This design was run with a modified .lib file in place of the original IHP SG13G2 PDK's. Gate delays, capacitances and power were changed (see the excerpt below), so these are not the results of the original IHP SG13G2. The PDK's .lef, .gds and wire RC files are unchanged.

### config.mk
export PLATFORM = ihp-sg13g2
export DESIGN_NAME = bm_sqrt_flat
export DESIGN_NICKNAME = d
export VERILOG_FILES = /design/src/rtl/bm_sqrt_if.sv /design/src/rtl/bm_sqrt.sv /design/src/flat_wrapper.sv
export SDC_FILE = /design/constraint.sdc
export NUM_CORES = 1
export LEC_CHECK = 0
export BUFFER_PORTS_ARGS = -buffer_cell sg13g2_buf_4
export CORE_ASPECT_RATIO = 2
export CORE_MARGIN = 22
export CORE_UTILIZATION = 46
export DETAILED_ROUTE_END_ITERATION = 6
export LIB_FILES = /design/modified/sg13g2_stdcell_typ_1p20V_25C.lib
export MAX_ROUTING_LAYER = Metal4
export PLACE_DENSITY = 0.72
export SLEW_MARGIN = 30
export SYNTH_ARGS = -nofsm -noshare
export SYNTH_HDL_FRONTEND = slang
export SYNTH_SLANG_ARGS = --single-unit
### constraint.sdc
create_clock -name clk -period 2.72 [get_ports clk]
set_input_delay 0.408 -clock clk [delete_from_list [all_inputs] [get_ports clk]]
set_output_delay 0.408 -clock clk [all_outputs]
set_load 0.02 [all_outputs]
### src/rtl/bm_sqrt_if.sv
// Handshake bundle for the Box-Muller square-root stage: log-stage sample in, radius term out.
interface bm_sqrt_if;
   logic               in_valid;
   logic               in_ready;
   logic signed [30:0] e_in;
   logic               out_valid;
   logic               out_ready;
   logic [19:0]        f;
   logic               clamp;

   modport master (
      output in_valid, e_in, out_ready,
      input  in_ready, out_valid, f, clamp
   );

   modport slave (
      input  in_valid, e_in, out_ready,
      output in_ready, out_valid, f, clamp
   );
endinterface

### src/rtl/bm_sqrt.sv
// Box-Muller radius stage: f = sqrt(-2*e) by restoring digit-by-digit square root, one bit per cycle.
// Define BM_SQRT_ROUND_EN to compute one extra root bit and round half-up to 16 fractional bits.
//
// state | meaning
// IDLE  | in_ready high, waiting for a sample
// CALC  | one root bit per edge, MSB first
// DONE  | out_valid high, holding f/clamp until out_ready
module bm_sqrt (
   input  logic     clk,
   input  logic     rst_n,
   bm_sqrt_if.slave sif
);

   typedef enum logic [1:0] {IDLE, CALC, DONE} state_t;

`ifdef BM_SQRT_ROUND_EN
   localparam int N = 21;
`else
   localparam int N = 20;
`endif
   localparam int RAD_W = 2 * N;
   localparam logic [4:0] LAST = 5'(N - 1);

   state_t           state;
   logic             in_ready_q;
   logic             out_valid_q;
   logic [19:0]      f_q;
   logic             clamp_q;
   logic             clamp_int;
   logic [RAD_W-1:0] rad;
   logic [21:0]      rem;
   logic [N-1:0]     root;
   logic [4:0]       cnt;

   logic             is_pos;
   logic [31:0]      x;
   logic [23:0]      rem_sh;
   logic [24:0]      trial;
   logic [24:0]      rem_sel;
   logic [21:0]      rem_nxt;
   logic [N-1:0]     root_nxt;
   logic [19:0]      f_calc;
   logic             unused_bits;

   // Positive log values are impossible from a valid uniform sample; clamp them to zero.
   assign is_pos = !sif.e_in[30] && (sif.e_in != 31'sd0);
   assign x      = 32'd0 - {sif.e_in, 1'b0};

   assign rem_sh   = {rem, rad[RAD_W-1 -: 2]};
   assign trial    = {1'b0, rem_sh} - 25'({root, 2'b01});
   assign rem_sel  = trial[24] ? {1'b0, rem_sh} : trial;
   assign rem_nxt  = rem_sel[21:0];
   assign root_nxt = {root[N-2:0], ~trial[24]};
   // Remainder never exceeds 2*root, so the top bits of the wide trial are always zero.
   assign unused_bits = ^rem_sel[24:22];

`ifdef BM_SQRT_ROUND_EN
   logic [20:0] f_sum;
   assign f_sum  = {1'b0, root_nxt[20:1]} + 21'(root_nxt[0]);
   assign f_calc = f_sum[20] ? 20'hFFFFF : f_sum[19:0];
`else
   assign f_calc = root_nxt;
`endif

   always_ff @(posedge clk or negedge rst_n) begin
      if (!rst_n) begin
         state       <= IDLE;
         in_ready_q  <= 1'b1;
         out_valid_q <= 1'b0;
         f_q         <= '0;
         clamp_q     <= 1'b0;
         clamp_int   <= 1'b0;
         rad         <= '0;
         rem         <= '0;
         root        <= '0;
         cnt         <= '0;
      end else begin
         case (state)
            IDLE: begin
               if (sif.in_valid) begin
                  rad        <= {(is_pos ? 32'd0 : x), {(RAD_W-32){1'b0}}};
                  rem        <= '0;
                  root       <= '0;
                  cnt        <= '0;
                  clamp_int  <= is_pos;
                  in_ready_q <= 1'b0;
                  state      <= CALC;
               end
            end
            CALC: begin
               rad  <= {rad[RAD_W-3:0], 2'b00};
               rem  <= rem_nxt;
               root <= root_nxt;
               cnt  <= cnt + 5'd1;
               if (cnt == LAST) begin
                  f_q         <= f_calc;
                  clamp_q     <= clamp_int;
                  out_valid_q <= 1'b1;
                  state       <= DONE;
               end
            end
            DONE: begin
               if (sif.out_ready) begin
                  out_valid_q <= 1'b0;
                  in_ready_q  <= 1'b1;
                  state       <= IDLE;
               end
            end
            default: state <= IDLE;
         endcase
      end
   end

   assign sif.in_ready  = in_ready_q;
   assign sif.out_valid = out_valid_q;
   assign sif.f         = f_q;
   assign sif.clamp     = clamp_q;

endmodule

### src/flat_wrapper.sv
// flat-port wrapper written by rule: the top's interface ports become plain ports
module bm_sqrt_flat 
  (clk, rst_n, sif_in_valid, sif_e_in, sif_out_ready, sif_in_ready, sif_out_valid, sif_f, sif_clamp);
  bm_sqrt_if sif_i ();
  input  logic clk;
  input  logic rst_n;
  input wire logic [$bits(sif_i.in_valid)-1:0] sif_in_valid;
  input wire logic [$bits(sif_i.e_in)-1:0] sif_e_in;
  input wire logic [$bits(sif_i.out_ready)-1:0] sif_out_ready;
  output wire logic [$bits(sif_i.in_ready)-1:0] sif_in_ready;
  output wire logic [$bits(sif_i.out_valid)-1:0] sif_out_valid;
  output wire logic [$bits(sif_i.f)-1:0] sif_f;
  output wire logic [$bits(sif_i.clamp)-1:0] sif_clamp;
  assign sif_i.in_valid = sif_in_valid;
  assign sif_i.e_in = sif_e_in;
  assign sif_i.out_ready = sif_out_ready;
  assign sif_in_ready = sif_i.in_ready;
  assign sif_out_valid = sif_i.out_valid;
  assign sif_f = sif_i.f;
  assign sif_clamp = sif_i.clamp;
  bm_sqrt u_core (.clk(clk), .rst_n(rst_n), .sif(sif_i));
endmodule
### ihp-sg13g2_excerpts/config.mk
# From ihp-sg13g2/config.mk (excerpt)
# The design's config.mk overrides what is set with ?=.
export DONT_USE_CELLS += \
sg13g2_lgcp_1 \
sg13g2_sighold \
sg13g2_slgcp_1 \
sg13g2_dfrbp_2
export CORE_MARGIN ?= 17.5
export PLACE_DENSITY ?= 0.65
export MIN_ROUTING_LAYER    ?= Metal2
export MAX_ROUTING_LAYER    ?= Metal5
### ihp-sg13g2_excerpts/tech.lef
# From ihp-sg13g2/lef/sg13g2_tech.lef (excerpt)
LAYER Metal2
  TYPE ROUTING ;
  DIRECTION VERTICAL ;
  PITCH 0.48 ;
  WIDTH 0.20 ;
END Metal2
LAYER Metal3
  TYPE ROUTING ;
  DIRECTION HORIZONTAL ;
  PITCH 0.42 ;
  WIDTH 0.20 ;
END Metal3
LAYER Metal4
  TYPE ROUTING ;
  DIRECTION VERTICAL ;
  PITCH 0.48 ;
  WIDTH 0.20 ;
END Metal4
LAYER Metal5
  TYPE ROUTING ;
  DIRECTION HORIZONTAL ;
  PITCH 0.42 ;
  WIDTH 0.20 ;
END Metal5
# From ihp-sg13g2/lef/sg13g2_stdcell.lef (excerpt)
SITE CoreSite
  CLASS CORE ;
  SIZE 0.48 BY 3.78 ;
END CoreSite
### ihp-sg13g2_excerpts/setRC.tcl
# From ihp-sg13g2/setRC.tcl (excerpt)
# Resistance in kohm and capacitance in pF, per um of wire. Final timing uses extracted values instead.
set_layer_rc -layer Metal2 -resistance 2.53519E-03 -capacitance 1.69121E-04
set_layer_rc -layer Metal3 -resistance 1.54329E-03 -capacitance 1.82832E-04
set_layer_rc -layer Metal4 -resistance 6.31424E-04 -capacitance 1.66454E-04
set_layer_rc -layer Metal5 -resistance 6.84051E-04 -capacitance 8.57431E-05
set_wire_rc -signal -resistance 2.07259E-03 -capacitance 1.73072E-04
set_wire_rc -clock -resistance 2.48603E-03 -capacitance 1.44812E-04
### ihp-sg13g2_excerpts/modified/cells.lib
/* modified .lib: these are not the original PDK's values */
/* Excerpt of the modified library that the flow read. It holds, for a selection of cell families,
   the type with the most instances after synthesis of run 1. It also covers part of the worst setup
   path after layout of run 1. Delay tables are given for some arcs of that path, cut to the rows
   and columns near its slews and loads. Where several tables fit an arc's edges, the slowest sets
   its delay; tables that set no delay on this path are left out. The other tables are samples, cut
   to their first index points. Other cells, attributes and tables are omitted. */
/* /design/modified/sg13g2_stdcell_typ_1p20V_25C.lib (modified) */
library (sg13g2_stdcell_typ_1p20V_25C) {
  delay_model : table_lookup;
  capacitive_load_unit (1,pf);
  leakage_power_unit : "1pW";
  time_unit : "1ns";
  voltage_unit : "1V";
  nom_voltage : 1.2;
  power_lut_template (POWER_7x7ds1) {
    variable_1 : input_transition_time;
    variable_2 : total_output_net_capacitance;
  }
  lu_table_template (TIMING_DELAY_7x7ds1) {
    variable_1 : input_net_transition;
    variable_2 : total_output_net_capacitance;
  }
  power_lut_template (passive_POWER_7x1ds1) {
    variable_1 : input_transition_time;
  }
  cell (sg13g2_a221oi_1) {
    area : 14.5152;
    pin (Y) {
      direction : "output";
      function : "!((A1*A2)+(B1*B2)+C1)";
      max_capacitance : 0.3;
      timing () {
        related_pin : "B2";
        timing_sense : negative_unate;
        timing_type : combinational;
        when : "(A1 * !A2 * B1 * !C1)";
        cell_fall (TIMING_DELAY_7x7ds1) {
          index_1 ("0.0186, 0.0966");
          index_2 ("0.001, 0.0234, 0.039");
          values ( \
            "0.056372, 0.163349, 0.236115", \
            "0.0904077, 0.205796, 0.279129" \
          );
        }
      }
    }
    pin (A1) {
      direction : "input";
      capacitance : 0.00207658;
    }
    pin (A2) {
      direction : "input";
      capacitance : 0.00210173;
    }
    pin (B1) {
      direction : "input";
      capacitance : 0.00204717;
    }
    pin (B2) {
      direction : "input";
      capacitance : 0.00211441;
    }
    pin (C1) {
      direction : "input";
      capacitance : 0.00199913;
    }
  }
  cell (sg13g2_a22oi_1) {
    area : 10.8486;
    cell_leakage_power : 154.14;
    pin (Y) {
      direction : "output";
      function : "!((A1*A2)+(B1*B2))";
      max_capacitance : 0.3;
      internal_power () {
        related_pin : "B2";
        rise_power (POWER_7x7ds1) {
          index_1 ("0.0186, 0.0966");
          index_2 ("0.001, 0.0234, 0.039");
          values ( \
            "0.00154933, 0.00169563, 0.00168857", \
            "0.00139079, 0.00156025, 0.00159642" \
          );
        }
      }
    }
    pin (A1) {
      direction : "input";
      capacitance : 0.00217253;
    }
    pin (A2) {
      direction : "input";
      capacitance : 0.00216698;
    }
    pin (B1) {
      direction : "input";
      capacitance : 0.00212651;
    }
    pin (B2) {
      direction : "input";
      capacitance : 0.00211077;
    }
  }
  cell (sg13g2_and2_1) {
    area : 9.072;
    cell_leakage_power : 107.336;
    pin (X) {
      direction : "output";
      function : "(A*B)";
      max_capacitance : 0.3;
    }
    pin (A) {
      direction : "input";
      capacitance : 0.00249171;
    }
    pin (B) {
      direction : "input";
      capacitance : 0.0024854;
    }
  }
  cell (sg13g2_and3_2) {
    area : 12.7008;
    pin (X) {
      direction : "output";
      function : "(A*B*C)";
      max_capacitance : 0.6;
      timing () {
        related_pin : "A";
        timing_sense : positive_unate;
        timing_type : combinational;
        cell_rise (TIMING_DELAY_7x7ds1) {
          index_1 ("0.0966, 0.174, 0.3294");
          index_2 ("0.001, 0.0468, 0.078");
          values ( \
            "0.101213, 0.162794, 0.194148", \
            "0.120163, 0.182822, 0.214269", \
            "0.14912, 0.214366, 0.246053" \
          );
        }
      }
    }
    pin (A) {
      direction : "input";
      capacitance : 0.00250337;
    }
    pin (B) {
      direction : "input";
      capacitance : 0.00247348;
    }
    pin (C) {
      direction : "input";
      capacitance : 0.00247728;
    }
  }
  cell (sg13g2_buf_1) {
    area : 7.2576;
    cell_leakage_power : 84.9441;
    pin (X) {
      direction : "output";
      function : "A";
      max_capacitance : 0.3;
    }
    pin (A) {
      direction : "input";
      capacitance : 0.00160701;
    }
  }
  cell (sg13g2_buf_2) {
    area : 9.072;
    pin (X) {
      direction : "output";
      function : "A";
      max_capacitance : 0.6;
      timing () {
        related_pin : "A";
        timing_sense : positive_unate;
        timing_type : combinational;
        cell_rise (TIMING_DELAY_7x7ds1) {
          index_1 ("0.0186, 0.0966, 0.174, 0.3294");
          index_2 ("0.001, 0.0468");
          values ( \
            "0.0577503, 0.129988", \
            "0.0963137, 0.169665", \
            "0.121265, 0.196142", \
            "0.157376, 0.236609" \
          );
        }
      }
    }
    pin (A) {
      direction : "input";
      capacitance : 0.00185967;
    }
  }
  cell (sg13g2_dfrbpq_1) {
    area : 48.9888;
    cell_leakage_power : 423.728;
    pin (Q) {
      direction : "output";
      function : "IQ";
      max_capacitance : 0.3;
      timing () {
        related_pin : "CLK";
        timing_sense : non_unate;
        timing_type : rising_edge;
        cell_rise (TIMING_DELAY_7x7ds1) {
          index_1 ("0.0186, 0.0966, 0.174");
          index_2 ("0.0234, 0.039");
          values ( \
            "0.194969, 0.233087", \
            "0.228538, 0.266758", \
            "0.25102, 0.28923" \
          );
        }
      }
    }
    pin (CLK) {
      direction : "input";
      capacitance : 0.00224344;
      internal_power () {
        rise_power (passive_POWER_7x1ds1) {
          index_1 ("0.0186, 0.0966, 0.174");
          values ( \
            "0.00817463, 0.00788877, 0.00790831" \
          );
        }
      }
    }
    pin (D) {
      direction : "input";
      capacitance : 0.00114989;
    }
    pin (RESET_B) {
      direction : "input";
      capacitance : 0.00412019;
    }
    ff (IQ,IQN) {
      clear : "RESET_B'";
      clocked_on : "CLK";
      next_state : "D";
    }
  }
  cell (sg13g2_inv_1) {
    area : 5.4432;
    cell_leakage_power : 37.8019;
    pin (Y) {
      direction : "output";
      function : "!(A)";
      max_capacitance : 0.3;
      timing () {
        related_pin : "A";
        timing_sense : negative_unate;
        timing_type : combinational;
        cell_rise (TIMING_DELAY_7x7ds1) {
          index_1 ("0.0186, 0.0966");
          index_2 ("0.001, 0.0234, 0.039");
          values ( \
            "0.0269398, 0.111215, 0.167859", \
            "0.0521818, 0.166866, 0.225768" \
          );
        }
      }
    }
    pin (A) {
      direction : "input";
      capacitance : 0.00183517;
    }
  }
  cell (sg13g2_mux2_1) {
    area : 18.144;
    cell_leakage_power : 298.07;
    pin (X) {
      direction : "output";
      function : "(!S*A0)+(S*A1)";
      max_capacitance : 0.3;
      timing () {
        related_pin : "A0";
        timing_sense : positive_unate;
        timing_type : combinational;
        cell_rise (TIMING_DELAY_7x7ds1) {
          index_1 ("0.0186, 0.0966, 0.174");
          index_2 ("0.001, 0.0234, 0.039");
          values ( \
            "0.0816506, 0.154637, 0.200513", \
            "0.118354, 0.191684, 0.23766", \
            "0.14333, 0.217583, 0.263707" \
          );
        }
      }
    }
    pin (A0) {
      direction : "input";
      capacitance : 0.00186297;
    }
    pin (A1) {
      direction : "input";
      capacitance : 0.00193269;
    }
    pin (S) {
      direction : "input";
      capacitance : 0.00338371;
    }
  }
  cell (sg13g2_nand3_1) {
    area : 9.072;
    cell_leakage_power : 52.3109;
    pin (Y) {
      direction : "output";
      function : "!(A*B*C)";
      max_capacitance : 0.3;
      timing () {
        related_pin : "A";
        timing_sense : negative_unate;
        timing_type : combinational;
        cell_rise (TIMING_DELAY_7x7ds1) {
          index_1 ("0.0186, 0.0966, 0.174");
          index_2 ("0.001, 0.0234, 0.039");
          values ( \
            "0.0210073, 0.0732975, 0.108753", \
            "0.0404212, 0.108542, 0.145138", \
            "0.0500548, 0.136549, 0.177362" \
          );
        }
      }
    }
    pin (A) {
      direction : "input";
      capacitance : 0.00230382;
    }
    pin (B) {
      direction : "input";
      capacitance : 0.00240759;
    }
    pin (C) {
      direction : "input";
      capacitance : 0.00238334;
    }
  }
  cell (sg13g2_nor2_1) {
    area : 7.2576;
    cell_leakage_power : 98.679;
    pin (Y) {
      direction : "output";
      function : "!(A+B)";
      max_capacitance : 0.3;
    }
    pin (A) {
      direction : "input";
      capacitance : 0.00215888;
    }
    pin (B) {
      direction : "input";
      capacitance : 0.00207253;
    }
  }
  cell (sg13g2_nor2b_2) {
    area : 12.7008;
    pin (Y) {
      direction : "output";
      function : "!(A+!B_N)";
      max_capacitance : 0.6;
      timing () {
        related_pin : "B_N";
        timing_sense : positive_unate;
        timing_type : combinational;
        cell_rise (TIMING_DELAY_7x7ds1) {
          index_1 ("0.0186, 0.0966, 0.174");
          index_2 ("0.001, 0.0468, 0.078");
          values ( \
            "0.0911265, 0.248219, 0.352385", \
            "0.135237, 0.292467, 0.396964", \
            "0.164523, 0.322673, 0.427128" \
          );
        }
      }
    }
    pin (A) {
      direction : "input";
      capacitance : 0.00402687;
    }
    pin (B_N) {
      direction : "input";
      capacitance : 0.00190313;
    }
  }
  cell (sg13g2_o21ai_1) {
    area : 9.072;
    cell_leakage_power : 108.91;
    pin (Y) {
      direction : "output";
      function : "!((A1+A2)*B1)";
      max_capacitance : 0.3;
      timing () {
        related_pin : "A1";
        timing_sense : negative_unate;
        timing_type : combinational;
        cell_rise (TIMING_DELAY_7x7ds1) {
          index_1 ("0.0186, 0.0966");
          index_2 ("0.001, 0.0234");
          values ( \
            "0.0755309, 0.252699", \
            "0.107744, 0.289316" \
          );
        }
      }
      internal_power () {
        related_pin : "B1";
        rise_power (POWER_7x7ds1) {
          index_1 ("0.0186, 0.0966");
          index_2 ("0.001, 0.0234");
          values ( \
            "0.00108747, 0.00141724", \
            "0.000988987, 0.00126568" \
          );
        }
      }
    }
    pin (A1) {
      direction : "input";
      capacitance : 0.00256238;
    }
    pin (A2) {
      direction : "input";
      capacitance : 0.00253886;
    }
    pin (B1) {
      direction : "input";
      capacitance : 0.00243932;
    }
  }
  cell (sg13g2_or2_1) {
    area : 9.072;
    cell_leakage_power : 80.4265;
    pin (X) {
      direction : "output";
      function : "(A+B)";
      max_capacitance : 0.3;
    }
    pin (A) {
      direction : "input";
      capacitance : 0.00219719;
    }
    pin (B) {
      direction : "input";
      capacitance : 0.00204444;
    }
  }
  cell (sg13g2_or4_1) {
    area : 14.5152;
    pin (X) {
      direction : "output";
      function : "(A+B+C+D)";
      max_capacitance : 0.3;
      timing () {
        related_pin : "B";
        timing_sense : positive_unate;
        timing_type : combinational;
        cell_fall (TIMING_DELAY_7x7ds1) {
          index_1 ("0.174, 0.3294");
          index_2 ("0.001, 0.0234");
          values ( \
            "0.298231, 0.413118", \
            "0.338487, 0.457232" \
          );
        }
      }
    }
    pin (A) {
      direction : "input";
      capacitance : 0.00230319;
    }
    pin (B) {
      direction : "input";
      capacitance : 0.00222246;
    }
    pin (C) {
      direction : "input";
      capacitance : 0.00219331;
    }
    pin (D) {
      direction : "input";
      capacitance : 0.00212024;
    }
  }
  cell (sg13g2_xnor2_1) {
    area : 14.5152;
    cell_leakage_power : 148.023;
    pin (Y) {
      direction : "output";
      function : "!(A^B)";
      max_capacitance : 0.3;
      timing () {
        related_pin : "A";
        timing_sense : non_unate;
        timing_type : combinational;
        cell_rise (TIMING_DELAY_7x7ds1) {
          index_1 ("0.0186, 0.0966");
          index_2 ("0.001, 0.0234, 0.039");
          values ( \
            "0.0451488, 0.154724, 0.229368", \
            "0.0680084, 0.181424, 0.25637" \
          );
        }
      }
    }
    pin (A) {
      direction : "input";
      capacitance : 0.0053407;
    }
    pin (B) {
      direction : "input";
      capacitance : 0.00483389;
    }
  }
}
# results with the modified .lib
## Word level (Yosys, flattened, before mapping)

Cells that the tools add are included.

| storage, ports and cells | value |
|---|---|
| register bits after elaboration | 113 |
| input port bits | 35 |
| output and inout port bits | 23 |

| operators by class | value |
|---|---|
| add/sub/neg operators | 3 |
| equal/unequal tests | 6 |
| muxes and demuxes | 20 |
| bitwise gates (word level) | 1 |
| reduce and logical (&&, ||, !) cells | 13 |

Operators with widths:

| cell | count |
|---|---|
| 40-bit case mux with 2 select lines | 1 |
| 22-bit two-way mux | 2 |
| 22-bit case mux with 2 select lines | 1 |
| 40-bit two-way mux | 1 |
| 20-bit case mux with 2 select lines | 1 |
| 32-bit two-way mux | 1 |
| 1-bit by 32-bit subtractor with 32-bit output (first input constant) | 1 |
| 31-bit nonzero test | 1 |
| 24-bit by 22-bit subtractor with 25-bit output | 1 |
| 20-bit two-way mux | 1 |
| 5-bit case mux with 2 select lines | 1 |
| 3-bit AND reduction | 3 |
| 2-bit two-way mux | 3 |
| 2-bit case mux with 3 select lines | 1 |
| 2-bit AND reduction | 3 |
| 2-bit nonzero test | 3 |
| 5-bit by 1-bit adder with 5-bit output (second input constant) | 1 |
| 5-bit equality test (second input constant) | 1 |
| 5-bit two-way mux | 1 |
| 1-bit two-way mux | 4 |
| 2-bit != test (second input constant) | 2 |
| 1-bit case mux with 2 select lines | 2 |
| 2-bit by 1-bit equality test with 1-bit output (second input constant) | 1 |
| 2-bit equality test (second input constant) | 1 |
| other kinds (5) | 5 |

## Longest topological paths before layout

Gate-level depths: netlist of run 1.

| logic depth | value |
|---|---|
| depth after elaboration | 5 |
| gate-level depth with buffers | 16 |

## Worst setup path after synthesis of run 1

No wires, ideal clock.

| timing | value |
|---|---|
| path type | in2reg |
| start | in sif_e_in[0] |
| end | reg u_core.rad[19] |
| setup time | 0.113 ns |
| data arrival time | 1.985 ns |
| data required time | 2.607 ns |
| slack | 0.621 ns |
| cell stages on the path | 15 |
| cell sequence | buf_1 > nor4_2 > nand4_1 > buf_1 > nor4_2 > and4_1 > and4_1 > nand2b_1 > nor3_2 > nand2b_1 > inv_1 > o21ai_1 > buf_2 > buf_4 > o21ai_1 |

| on the way | value |
|---|---|
| longest elaborated chain between the ends | 5 |
| elaborated cells on any way between the ends | 6 |

Ends and longest elaborated chain:

| item | line | RTL |
|---|---|---|
| from (decl) | flat_wrapper.sv:8 | `input wire logic [$bits(sif_i.e_in)-1:0] sif_e_in;` |
| branches (longest 2 deep; another with 1-bit by 32-bit subtractor with 32-bit output) | -- |  |
| 32-bit two-way mux * | bm_sqrt.sv:81 | `rad <= {(is_pos ? 32'd0 : x), {(RAD_W-32){1'b0}}};` |
| 40-bit two-way mux * | bm_sqrt.sv:80 | `if (sif.in_valid) begin` |
| 40-bit case mux with 2 select lines * | bm_sqrt.sv:78 | `case (state)` |
| to (signal assigned) | bm_sqrt.sv:81 |  |
| to (signal assigned) | bm_sqrt.sv:91 | `rad <= {rad[RAD_W-3:0], 2'b00};` |
| to (decl) | bm_sqrt.sv:30 | `logic [RAD_W-1:0] rad;` |

Mark *: on every way between the ends. The select of a mux whose other input is x is not followed.
A chain may end at the register's enable or synchronous reset.

## Worst setup path in the final report of run 1

| timing | value |
|---|---|
| start | reg u_core.rem[4] |
| end | reg u_core.root[0] |

| on the way | value |
|---|---|
| longest elaborated chain between the ends | 3 |

Ends and longest elaborated chain:

| item | line | RTL |
|---|---|---|
| from (decl) | bm_sqrt.sv:31 | `logic [21:0] rem;` |
| from (signal assigned) | bm_sqrt.sv:92 | `rem <= rem_nxt;` |
| 24-bit by 22-bit subtractor with 25-bit output | bm_sqrt.sv:50 | `assign trial = {1'b0, rem_sh} - 25'({root, 2'b01});` |
| 1-bit inverter | bm_sqrt.sv:53 | `assign root_nxt = {root[N-2:0], ~trial[24]};` |
| 20-bit case mux with 2 select lines | bm_sqrt.sv:78 |  |
| to (signal assigned) | bm_sqrt.sv:93 | `root <= root_nxt;` |
| to (decl) | bm_sqrt.sv:32 | `logic [N-1:0] root;` |

No other way between the ends.

## The excerpt's cells in the synthesized netlist of run 1

Instances and area:

| cell | count | total area (µm²) |
|---|---|---|
| dfrbpq_1 | 104 | 5094.8 |
| o21ai_1 | 79 | 716.7 |
| a22oi_1 | 69 | 748.6 |
| buf_1 | 65 | 471.7 |
| inv_1 | 50 | 272.2 |
| nand3_1 | 44 | 399.2 |
| nor2_1 | 38 | 275.8 |
| xnor2_1 | 27 | 391.9 |
| and2_1 | 25 | 226.8 |
| mux2_1 | 22 | 399.2 |
| buf_2 | 10 | 90.7 |
| a221oi_1 | 9 | 130.6 |
| or2_1 | 8 | 72.6 |
| or4_1 | 6 | 87.1 |
| nor2b_2 | 2 | 25.4 |
| and3_2 | 1 | 12.7 |
| other types (19) | 192 | 1992.2 |
| total | 751 | 11408.2 |

## Slew, load and delay along the final worst setup path of run 1

Extracted parasitics: loads include the wires, and delays are computed at the effective capacitance, not at the whole load.

| start of the path | value |
|---|---|
| path type | reg2reg |
| launch clock arrival | 0.2650 ns |

Arc by arc:

| cell | pins | edge in and out | input wire delay (ns) | slew at the input (ns) | fanout | load (pF) | cell delay (ns) |
|---|---|---|---|---|---|---|---|
| dfrbpq_1 | CLK -> Q | rise -> rise | 0.0000 | 0.0285 | 7 | 0.0250 | 0.2028 |
| nor2b_2 | B_N -> Y | rise -> rise | 0.0003 | 0.0945 | 3 | 0.0111 | 0.1686 |
| a221oi_1 | B2 -> Y | rise -> fall | 0.0001 | 0.0847 | 1 | 0.0033 | 0.0969 |
| o21ai_1 | A1 -> Y | fall -> rise | 0.0000 | 0.0949 | 1 | 0.0028 | 0.1216 |
| buf_2 | A -> X | rise -> rise | 0.0000 | 0.0842 | 4 | 0.0227 | 0.1245 |
| a21oi_1 | A1 -> Y | rise -> fall | 0.0009 | 0.0592 | 1 | 0.0062 | 0.0882 |
| a21oi_2 | A2 -> Y | fall -> rise | 0.0001 | 0.0678 | 6 | 0.0206 | 0.1441 |
| and3_2 | A -> X | rise -> rise | 0.0002 | 0.1263 | 4 | 0.0196 | 0.1335 |
| a221oi_1 | A2 -> Y | rise -> fall | 0.0002 | 0.0453 | 3 | 0.0132 | 0.1374 |
| or4_1 | B -> X | fall -> fall | 0.0002 | 0.1766 | 4 | 0.0133 | 0.3621 |
| a21oi_1 | A2 -> Y | fall -> rise | 0.0001 | 0.0989 | 1 | 0.0110 | 0.1635 |
| buf_2 | A -> X | rise -> rise | 0.0002 | 0.1422 | 7 | 0.0301 | 0.1579 |
| buf_1 | A -> X | rise -> rise | 0.0005 | 0.0752 | 8 | 0.0364 | 0.1812 |
| nor2_1 | B -> Y | rise -> fall | 0.0003 | 0.1584 | 2 | 0.0067 | 0.0885 |
| o21ai_1 | A2 -> Y | fall -> rise | 0.0000 | 0.0644 | 1 | 0.0031 | 0.1025 |

| at the end point | value |
|---|---|
| data arrival time | 2.5415 ns |
| data required time | 2.8655 ns |
| slack | 0.3240 ns |

# results with the modified .lib
==> results of run 1 <==
[worst max-delay path by stage]
stage | depth (start not counted) | startpoint | slack (ps) | to
3_5_place_dp | 14 | sif_e_in[0] | 290 | u_core.rad[29]$_DFFE_PN0P_
6_report | 14 | u_core.rem[4]$_DFFE_PN0P_ | 320 | u_core.root[0]$_DFFE_PN0P_
2_1_floorplan | 15 | sif_e_in[0] | 620 | u_core.rad[19]$_DFFE_PN0P_
5_1_grt | 14 | u_core.rem[4]$_DFFE_PN0P_ | 140 | u_core.root[0]$_DFFE_PN0P_
3_3_place_gp | 13 | u_core.rem[4]$_DFFE_PN0P_ | 380 | u_core.root[0]$_DFFE_PN0P_
4_1_cts | 13 | u_core.rem[4]$_DFFE_PN0P_ | 260 | u_core.root[0]$_DFFE_PN0P_
[what timing repair did]
item,4_1_cts,5_1_grt
setup buffers,0,1
endpoints found under the setup margin,0,1
gates resized for setup,0,0
[stage by stage]
| stage | instances | hold slack, ps |
|---|---|---|
| floorplan | 751 | 227 |
| global placement | 801 | 238 |
| detailed placement | 801 | 251 |
| CTS | 826 | 257 |
| global route | 827 | 277 |
| finish | 827 | 250 |
[cells in the final DEF, fill, tap and decap left out, types with 8 or more instances in the layout]
cell / instances
dfrbpq_1: 104
o21ai_1: 79
buf_1: 72
a22oi_1: 69
buf_4: 65
inv_1: 50
nand3_1: 44
nor2_1: 38
nor3_1: 30
nand2b_1: 28
nand2_1: 28
xnor2_1: 27
and2_1: 25
a21oi_1: 24
mux2_1: 22
nand4_1: 17
buf_16: 16
xor2_1: 15
nor2b_1: 14
a221oi_1: 9
or2_1: 8
a21o_1: 8
[sequential cells by signal (all words and copies together), names as in the netlist]
signal and flops:
u_core.state 2, u_core.sif.out_valid 1, u_core.rem 22, u_core.sif.f 20, u_core.sif.in_ready 1, u_core.root 20, u_core.sif.clamp 1, u_core.clamp_int 1
u_core.rad 31, u_core.cnt 5
[worst register-to-register path: stages (launching register included)]
cell	delay (ps)
dfrbpq_1	200
nor2b_2	170
a221oi_1	100
o21ai_1	120
buf_2	120
a21oi_1	90
a21oi_2	140
and3_2	130
a221oi_1	140
or4_1	360
a21oi_1	160
buf_2	160
buf_1	180
nor2_1	90
o21ai_1	100
[cells by family after synthesis]
logic type	Yosys count	share of synthesized area
simple gates	260	0.212
xor+xnor	42	0.0534
compound gates	190	0.169
flops	104	0.447
mux	22	0.0350
buf+inv	133	0.0843
[final cells by class]
class	instances	area (sq um)	share of cell area
sequential	104	5090	0.393
clock buffer	25	865	0.0667
inverter	51	279	0.0215
multi-input combinational	514	5350	0.412
timing repair buffer	133	1390	0.107
[layer usage]
layer	routed length [um]	track usage
Metal2	12400	0.208
Metal3	8220	0.0951
Metal4	1430	0.00368
Metal5	0	-
[where the power goes]
group,internal (mW),switching (mW),total [mW]
logic,0.875,1.57,2.45
registers,2.22,0.361,2.58
clock network,0.754,0.377,1.13
==> impl_metrics.toml, run 1 <==
[critical_path]
worst-path-max-fanout = 8
slowest_delay_ps = 360
cp_top_family = "compound AO/OA/AOI/OAI gates"
r2r_start = "u_core.rem[4]$_DFFE_PN0P_"
crit_path_start_kind = "flip-flop"
crit_chain = "nor2b_2, a221oi_1, o21ai_1, buf_2, a21oi_1, a21oi_2, and3_2, a221oi_1, or4_1, a21oi_1, buf_2, buf_1, nor2_1, o21ai_1"
crit_buf_inv = 3
worstPathArrival_ps = 2540
r2r-end = "u_core.root[0]$_DFFE_PN0P_"
cp_data_required_time_ps = 2870
rr_worst_depth = 14
end_kind = "flip-flop"
critPathKind = "flip-flop to flip-flop"
reg2reg_slack_ps = 320
cpMaxStageDelayCell = "or4_1"

[sta]
rsz0062_at_grt = "no"
tns_ps = 0
tightest_slew_ps = 547
max_slew_margin = 0.782
post-route-period-util = 0.881
hold_viol_final = 0
timing.final.ws_setup_ps = 324
drv_fanout = 1
drv_slew = 0
clock.fmax_ghz = 0.417
setup_viol = 0
finalWorstPathRequiredPeriod_ps = 2400
skew_ps = 5.53

[cts]
clock-sinks = 104
clkSlewWorstSetupHoldPaths_ps = 30
cts_buffers = 17
cts_tree = "built"
root_buffer = "buf_8"
ctsHoldBuffers = 0
ctsHtreeMaxLevel = 4
clock_path_buffers = 2
clock_latency_ps = 270

[floorplanning]
coreArea_sq_um = 24300
die_h_um = 267
row_count = 58
ios = 58
initial_core_util = 0.469
n_tap_cell = 0
die_w_um = 155
die-area_sq_um = 41400

[route]
drt_iter0_drc = 437
wl_per_cell_um = 26.7
vias = 5724
drt-total-wl_um = 22100
ant_nets = 0
vias_per_cell = 6.92
drc_errors = 0
dr.pass1.iters = 5

[synth]
ys.warnings.count = 1
syn_nets = 786
synth_most_common_cell = "dfrbpq_1"
netlist_top_cells_count = "dfrbpq_1 (104), o21ai_1 (79), a22oi_1 (69)"
synth_cell_types = 35
synth_top_cell_by_area = "dfrbpq_1"
syn_area_per_cell_sq_um = 15.2
synth-seq-area-share = 0.447
syn_inst = 751
ys_seq_elements = 104
ys_top_cells_by_area = "dfrbpq_1 (45%), a22oi_1 (6.6%), o21ai_1 (6.3%), buf_1 (4.1%), mux2_1 (3.5%)"
netlist_area_sq_um = 11400
synth_top_area_share = 0.447
synth_flop_cell = "dfrbpq_1"

[place]
dpl.hpwl_um = 17600
io_buffers = 57
gp_congestion = 0.662
placed_cell_area_sq_um = 12100
place_ws_ps = 289

[grt]
track_usage = 0.102
grt_start_max_net_pins = 17
grt_pass1_vias = 5456
antenna_found_initial = 0
grt_overflow = 0
grt_pass1_wl_um = 35600

[cells_and_area]
fin_area_sq_um = 13000
nFillCells = 1333
diodes = 0
layout-drive-gt1-share = 0.115
area.growth.synth_to_final_pct = 13.8
final_core_util = 0.534
nNetsFinal = 856

[run_status]
violations = "fanout limit"
outcome = "finished with violations"

[pwr]
power_mw = 6.16
p_per_area_nw_per_um2 = 474
max-vdd-ir-drop_v = 0.00699
p_leak_nw = 606

[flow_run]
cap_viol_max_count = 0

[hold_path]
hold_path_depth = 2
hp-class = "flip-flop to flip-flop"
holdPathEnd = "u_core.rad[9]$_DFFE_PN0P_"
worstHoldStart = "u_core.rad[9]$_DFFE_PN0P_"
Note: power is estimated with default switching activity, not from simulation.
==> run 2, diff against run 1 <==
--- a/config.mk
+++ b/config.mk
@@ -10,9 +10,11 @@
 export CORE_MARGIN = 22
 export CORE_UTILIZATION = 46
 export DETAILED_ROUTE_END_ITERATION = 6
+export GPL_ROUTABILITY_DRIVEN = 0
 export LIB_FILES = /design/modified/sg13g2_stdcell_typ_1p20V_25C.lib
 export MAX_ROUTING_LAYER = Metal4
 export PLACE_DENSITY = 0.72
+export RECOVER_POWER = 100
 export SLEW_MARGIN = 30
 export SYNTH_ARGS = -nofsm -noshare
 export SYNTH_HDL_FRONTEND = slang
# results with the modified .lib
==> impl_metrics.toml, run 2 (synthesis gave the netlist of run 1 again) <==
[grt]
grt_overflow = 0
antenna_found_initial = 0
track_usage = 0.102
grt_pass1_wl_um = 35600
grt_pass1_vias = 5456
grt_start_max_net_pins = 17

[pwr]
p_per_area_nw_per_um2 = 476
power_mw = 6.08
p_leak_nw = 609
max-vdd-ir-drop_v = 0.00698

[route]
vias_per_cell = 6.90
dr.pass1.iters = 5
drc_errors = 0
drt_iter0_drc = 431
ant_nets = 0
vias = 5707
drt-total-wl_um = 22000
wl_per_cell_um = 26.6

[cells_and_area]
layout_commonest_cell = "dfrbpq_1"
layout-drive-gt1-share = 0.0798
largest_reg_flops = 31
layout_common_cells = "dfrbpq_1 (104), buf_1 (98), o21ai_1 (79)"
diodes = 0
reg.largest.list = "u_core.rad (31), u_core.rem (22)"
area.growth.synth_to_final_pct = 12.0
nNetsFinal = 856
largest-register = "u_core.rad"
fin_area_sq_um = 12800

[critical_path]
cp_data_required_time_ps = 2870
crit_path_start_kind = "flip-flop"
reg2reg_slack_ps = 270
worst-path-max-fanout = 8
worstPathArrival_ps = 2600
end_kind = "flip-flop"
critPathKind = "flip-flop to flip-flop"

[floorplanning]
row_count = 58
initial_core_util = 0.469
die_h_um = 267
die_w_um = 155
n_tap_cell = 0
die-area_sq_um = 41400
ios = 58
coreArea_sq_um = 24300

[sta]
tns_ps = 0
finalWorstPathRequiredPeriod_ps = 2450
clock.fmax_ghz = 0.408
holdWs_ps = 250
skew_ps = 5.32
drv_slew = 0
setup_viol = 0
hold_viol_final = 0
max_slew_margin = 0.777
drv_fanout = 1
post-route-period-util = 0.902
tightest_slew_ps = 559
rsz0062_at_grt = "no"

[cts]
clock_path_buffers = 2
ctsHtreeMaxLevel = 4
cts_buffers = 17
clkSlewWorstSetupHoldPaths_ps = 30
clock_latency_ps = 260
clock-sinks = 104
cts_tree = "built"
root_buffer = "buf_8"

[place]
io_buffers = 57
placed_cell_area_sq_um = 12100
dpl.hpwl_um = 17600

[run_status]
violations = "fanout limit"
outcome = "finished with violations"

[hold_path]
hp-class = "flip-flop to flip-flop"

[flow_run]
cap_viol_max_count = 0
[run 2: where the power goes]
part	internal (mW)	switching, mW	total [mW]
logic	0.812	1.57	2.38
registers	2.22	0.356	2.57
clock network	0.754	0.376	1.13
[run 2: per-stage QoR]
step                      utilization  setup slack, ps  instances
after floorplan                     -              621        751
after global placement          0.498              378        801
after detailed placement        0.498              289        801
after CTS                       0.534              260        826
after global routing            0.526             79.9        827
final                           0.526              266        827
[run 2: final cells by class]
type | instances | area [sq um]
clock buffer | 25 | 865
sequential | 104 | 5090
fill | 1356 | 11500
timing repair buffer | 133 | 1210
multi-input combinational | 514 | 5330
inverter | 51 | 279
[run 2: timing repair]
item | CTS | global route
hold buffers | 0 | 0
setup endpoints to repair | 0 | 1
resized for setup | 0 | 0
setup buffers | 0 | 1
[run 2: worst max-delay path: stages, from the launching register on]
cell and delay (ps):
dfrbpq_1 200, nor2b_2 170, a221oi_1 100, o21ai_1 120, buf_1 150, a21oi_1 110, a21oi_2 150, and3_1 130
a221oi_1 150, or4_1 360, a21oi_1 160, buf_2 160, buf_1 180, nor2_1 90, o21ai_1 100
[run 2: layer usage]
| metal | vias to the layer above | track usage | wire, um |
|---|---|---|---|
| Metal1 | 2861 | - | - |
| Metal2 | 2625 | 0.208 | 12400 |
| Metal3 | 221 | 0.0951 | 8260 |
| Metal4 | 0 | 0.00368 | 1320 |
| Metal5 | - | - | 0 |
[run 2: path summary, 6_finish.rpt]
path | from | depth (start not counted) | to
max in group asynchronous | rst_n | 5 | u_core.sif.f[1]$_DFFE_PN0P_
max reg2reg | u_core.rem[4]$_DFFE_PN0P_ | 14 | u_core.root[0]$_DFFE_PN0P_
min in group asynchronous | rst_n | 1 | u_core.rad[36]$_DFFE_PN0P_
max | u_core.rem[4]$_DFFE_PN0P_ | 14 | u_core.root[0]$_DFFE_PN0P_
min | u_core.rad[9]$_DFFE_PN0P_ | 2 | u_core.rad[9]$_DFFE_PN0P_
min reg2reg | u_core.rad[9]$_DFFE_PN0P_ | 2 | u_core.rad[9]$_DFFE_PN0P_
==> run 3, diff against run 2 <==
--- a/config.mk
+++ b/config.mk
@@ -7,13 +7,12 @@
 export LEC_CHECK = 0
 export BUFFER_PORTS_ARGS = -buffer_cell sg13g2_buf_4
 export CORE_ASPECT_RATIO = 2
-export CORE_MARGIN = 22
-export CORE_UTILIZATION = 46
+export CORE_UTILIZATION = 55
 export DETAILED_ROUTE_END_ITERATION = 6
 export GPL_ROUTABILITY_DRIVEN = 0
 export LIB_FILES = /design/modified/sg13g2_stdcell_typ_1p20V_25C.lib
 export MAX_ROUTING_LAYER = Metal4
-export PLACE_DENSITY = 0.72
+export PLACE_DENSITY = 0.83
 export RECOVER_POWER = 100
 export SLEW_MARGIN = 30
 export SYNTH_ARGS = -nofsm -noshare
# results with the modified .lib
==> impl_metrics.toml, run 3 (synthesis gave the netlist of run 1 again) <==
[route]
dr.pass1.iters = 4
drc_errors = 0
wl_per_cell_um = 26.8
metal2_length_um = 12000
vias = 5859
drt_iter0_drc = 492
route.metal4.wl_um = 2110
drt-total-wl_um = 22000
vias_per_cell = 7.13
ant_nets = 0
wl_metal3_um = 7920

[cts]
clock-sinks = 104
cts_tree = "built"
clock_latency_ps = 270
cts_setup_buffers = 0
ctsHtreeMaxLevel = 4
cts_buffers = 17
clkSlewWorstSetupHoldPaths_ps = 30
clock_path_buffers = 2
root_buffer = "buf_8"
ctsHoldBuffers = 0
cts_resized = 0

[cells_and_area]
largest_reg_flops = 31
layout-drive-gt1-share = 0.0803
final_cells = 822
area.growth.synth_to_final_pct = 11.7
largest-register = "u_core.rad"
layout_common_cells = "dfrbpq_1 (104), buf_1 (91), o21ai_1 (79)"
layout_commonest_cell = "dfrbpq_1"
nNetsFinal = 851
diodes = 0
nFillCells = 1034
reg.largest.list = "u_core.rad (31), u_core.rem (22)"

[sta]
max_slew_margin = 0.829
drv_fanout = 1
tns_ps = 0
setup_viol = 0
skew_ps = 7.06
drv_slew = 0
tightest_slew_ps = 428
rsz0062_at_grt = "no"
hold_viol_final = 0
post-route-period-util = 0.902
clock.fmax_ghz = 0.407
finalWorstPathRequiredPeriod_ps = 2450
holdWs_ps = 253

[critical_path]
crit_chain = "nor2b_2, a221oi_1, o21ai_1, a22oi_1, a21oi_2, and3_1, a221oi_1, or4_1, a21o_1, buf_1, a22oi_1, nand3b_1"
cp_top_family = "compound AO/OA/AOI/OAI gates"
r2r_start = "u_core.rem[4]$_DFFE_PN0P_"
crit_path_start_kind = "flip-flop"
rr_worst_depth = 12
end_kind = "flip-flop"
cp_data_required_time_ps = 2880
slowest_delay_ps = 370
worstPathArrival_ps = 2610
crit_buf_inv = 1
cpMaxStageDelayCell = "or4_1"
reg2reg_slack_ps = 270
critPathKind = "flip-flop to flip-flop"
worst-path-max-fanout = 8
r2r-end = "u_core.rem[9]$_DFFE_PN0P_"

[place]
dp_cells = 797
io_buffers = 57
dpl.hpwl_um = 17300

[floorplanning]
die_h_um = 239
die_w_um = 137
row_count = 53
ios = 58
coreArea_sq_um = 20300
die-area_sq_um = 32700
n_tap_cell = 0
initial_core_util = 0.562

[pwr]
pwr-share-clk = 0.185
p_int_mw = 3.78
p_leak_nw = 427
comb_power_share = 0.392
seqPwrFrac = 0.423
switching_share = 0.379
p_per_area_nw_per_um2 = 478
p_switching_mw = 2.31
max-vdd-ir-drop_v = 0.00908

[grt]
grt_start_max_net_pins = 17
grt_overflow = 0
grt_pass1_vias = 5552
track_usage = 0.130
grt_pass1_wl_um = 35600
antenna_found_initial = 0

[hold_path]
holdPathEnd = "u_core.rad[9]$_DFFE_PN0P_"
hp-class = "flip-flop to flip-flop"
hold_path_depth = 2
worstHoldStart = "u_core.rad[9]$_DFFE_PN0P_"

[run_status]
violations = "fanout limit"
outcome = "finished with violations"

[flow_run]
cap_viol_max_count = 0
## run 3: cell count changes in the layout (fill, tap and decap cells not counted)
cell	change
nor3_2	-1
buf_2	+1
buf_1	-7
nor3_1	+1
dlygate4sd2_1	+1
## run 3: area by class of cell
| type | count | area, sq um | share of cell area |
|---|---|---|---|
| inverters | 51 | 279 | 0.0219 |
| multi-input cells | 514 | 5330 | 0.418 |
| clock buffers | 25 | 865 | 0.0679 |
| flip-flops and latches | 104 | 5090 | 0.400 |
| repair buffers | 128 | 1180 | 0.0927 |
## run 3: worst min-delay path, stage by stage, from the launching register on
cell,delay [ps]
dfrbpq_1,150
nand2_1,30
o21ai_1,40
## run 3: how the worst max path moves through the flow
stage                              startpoint                         end  slack [ps]  cells after the start
global placement                  sif_e_in[0]  u_core.rad[31]$_DFFE_PN0P_         430                     13
global route        u_core.rem[4]$_DFFE_PN0P_   u_core.rem[9]$_DFFE_PN0P_          30                     12
floorplan                         sif_e_in[0]  u_core.rad[19]$_DFFE_PN0P_         620                     15
CTS                 u_core.rem[4]$_DFFE_PN0P_   u_core.rem[9]$_DFFE_PN0P_         310                     12
detailed placement                sif_e_in[0]  u_core.rad[31]$_DFFE_PN0P_         290                     13
finish              u_core.rem[4]$_DFFE_PN0P_   u_core.rem[9]$_DFFE_PN0P_         270                     12
## run 3: through the flow
step	cell area, sq um	util	setup WS (ps)	power, mW
after global routing	12700	0.628	34.7	6.56
after detailed placement	12100	0.595	290	4.97
after floorplan	11400	-	621	4.20
final	12700	0.628	266	6.09
after CTS	12900	0.638	313	6.13
after global placement	12100	0.595	427	4.81
## run 3: power groups by stage
stage / Sequential, mW / Combinational, mW / Clock, mW
2_1_floorplan: 2.39 / 1.81 / 0
3_3_place_gp: 2.56 / 2.25 / 0
3_5_place_dp: 2.59 / 2.38 / 0
4_1_cts: 2.58 / 2.41 / 1.14
5_1_grt: 2.64 / 2.72 / 1.20
6_report: 2.58 / 2.38 / 1.13
## run 3: layer usage
metal   GRT usage  up-vias  part of all wire
Metal5          -        -                 0
Metal4     0.0112        0             0.096
Metal3      0.112      317              0.36
Metal1          -     2848                 -
Metal2      0.274     2694              0.54
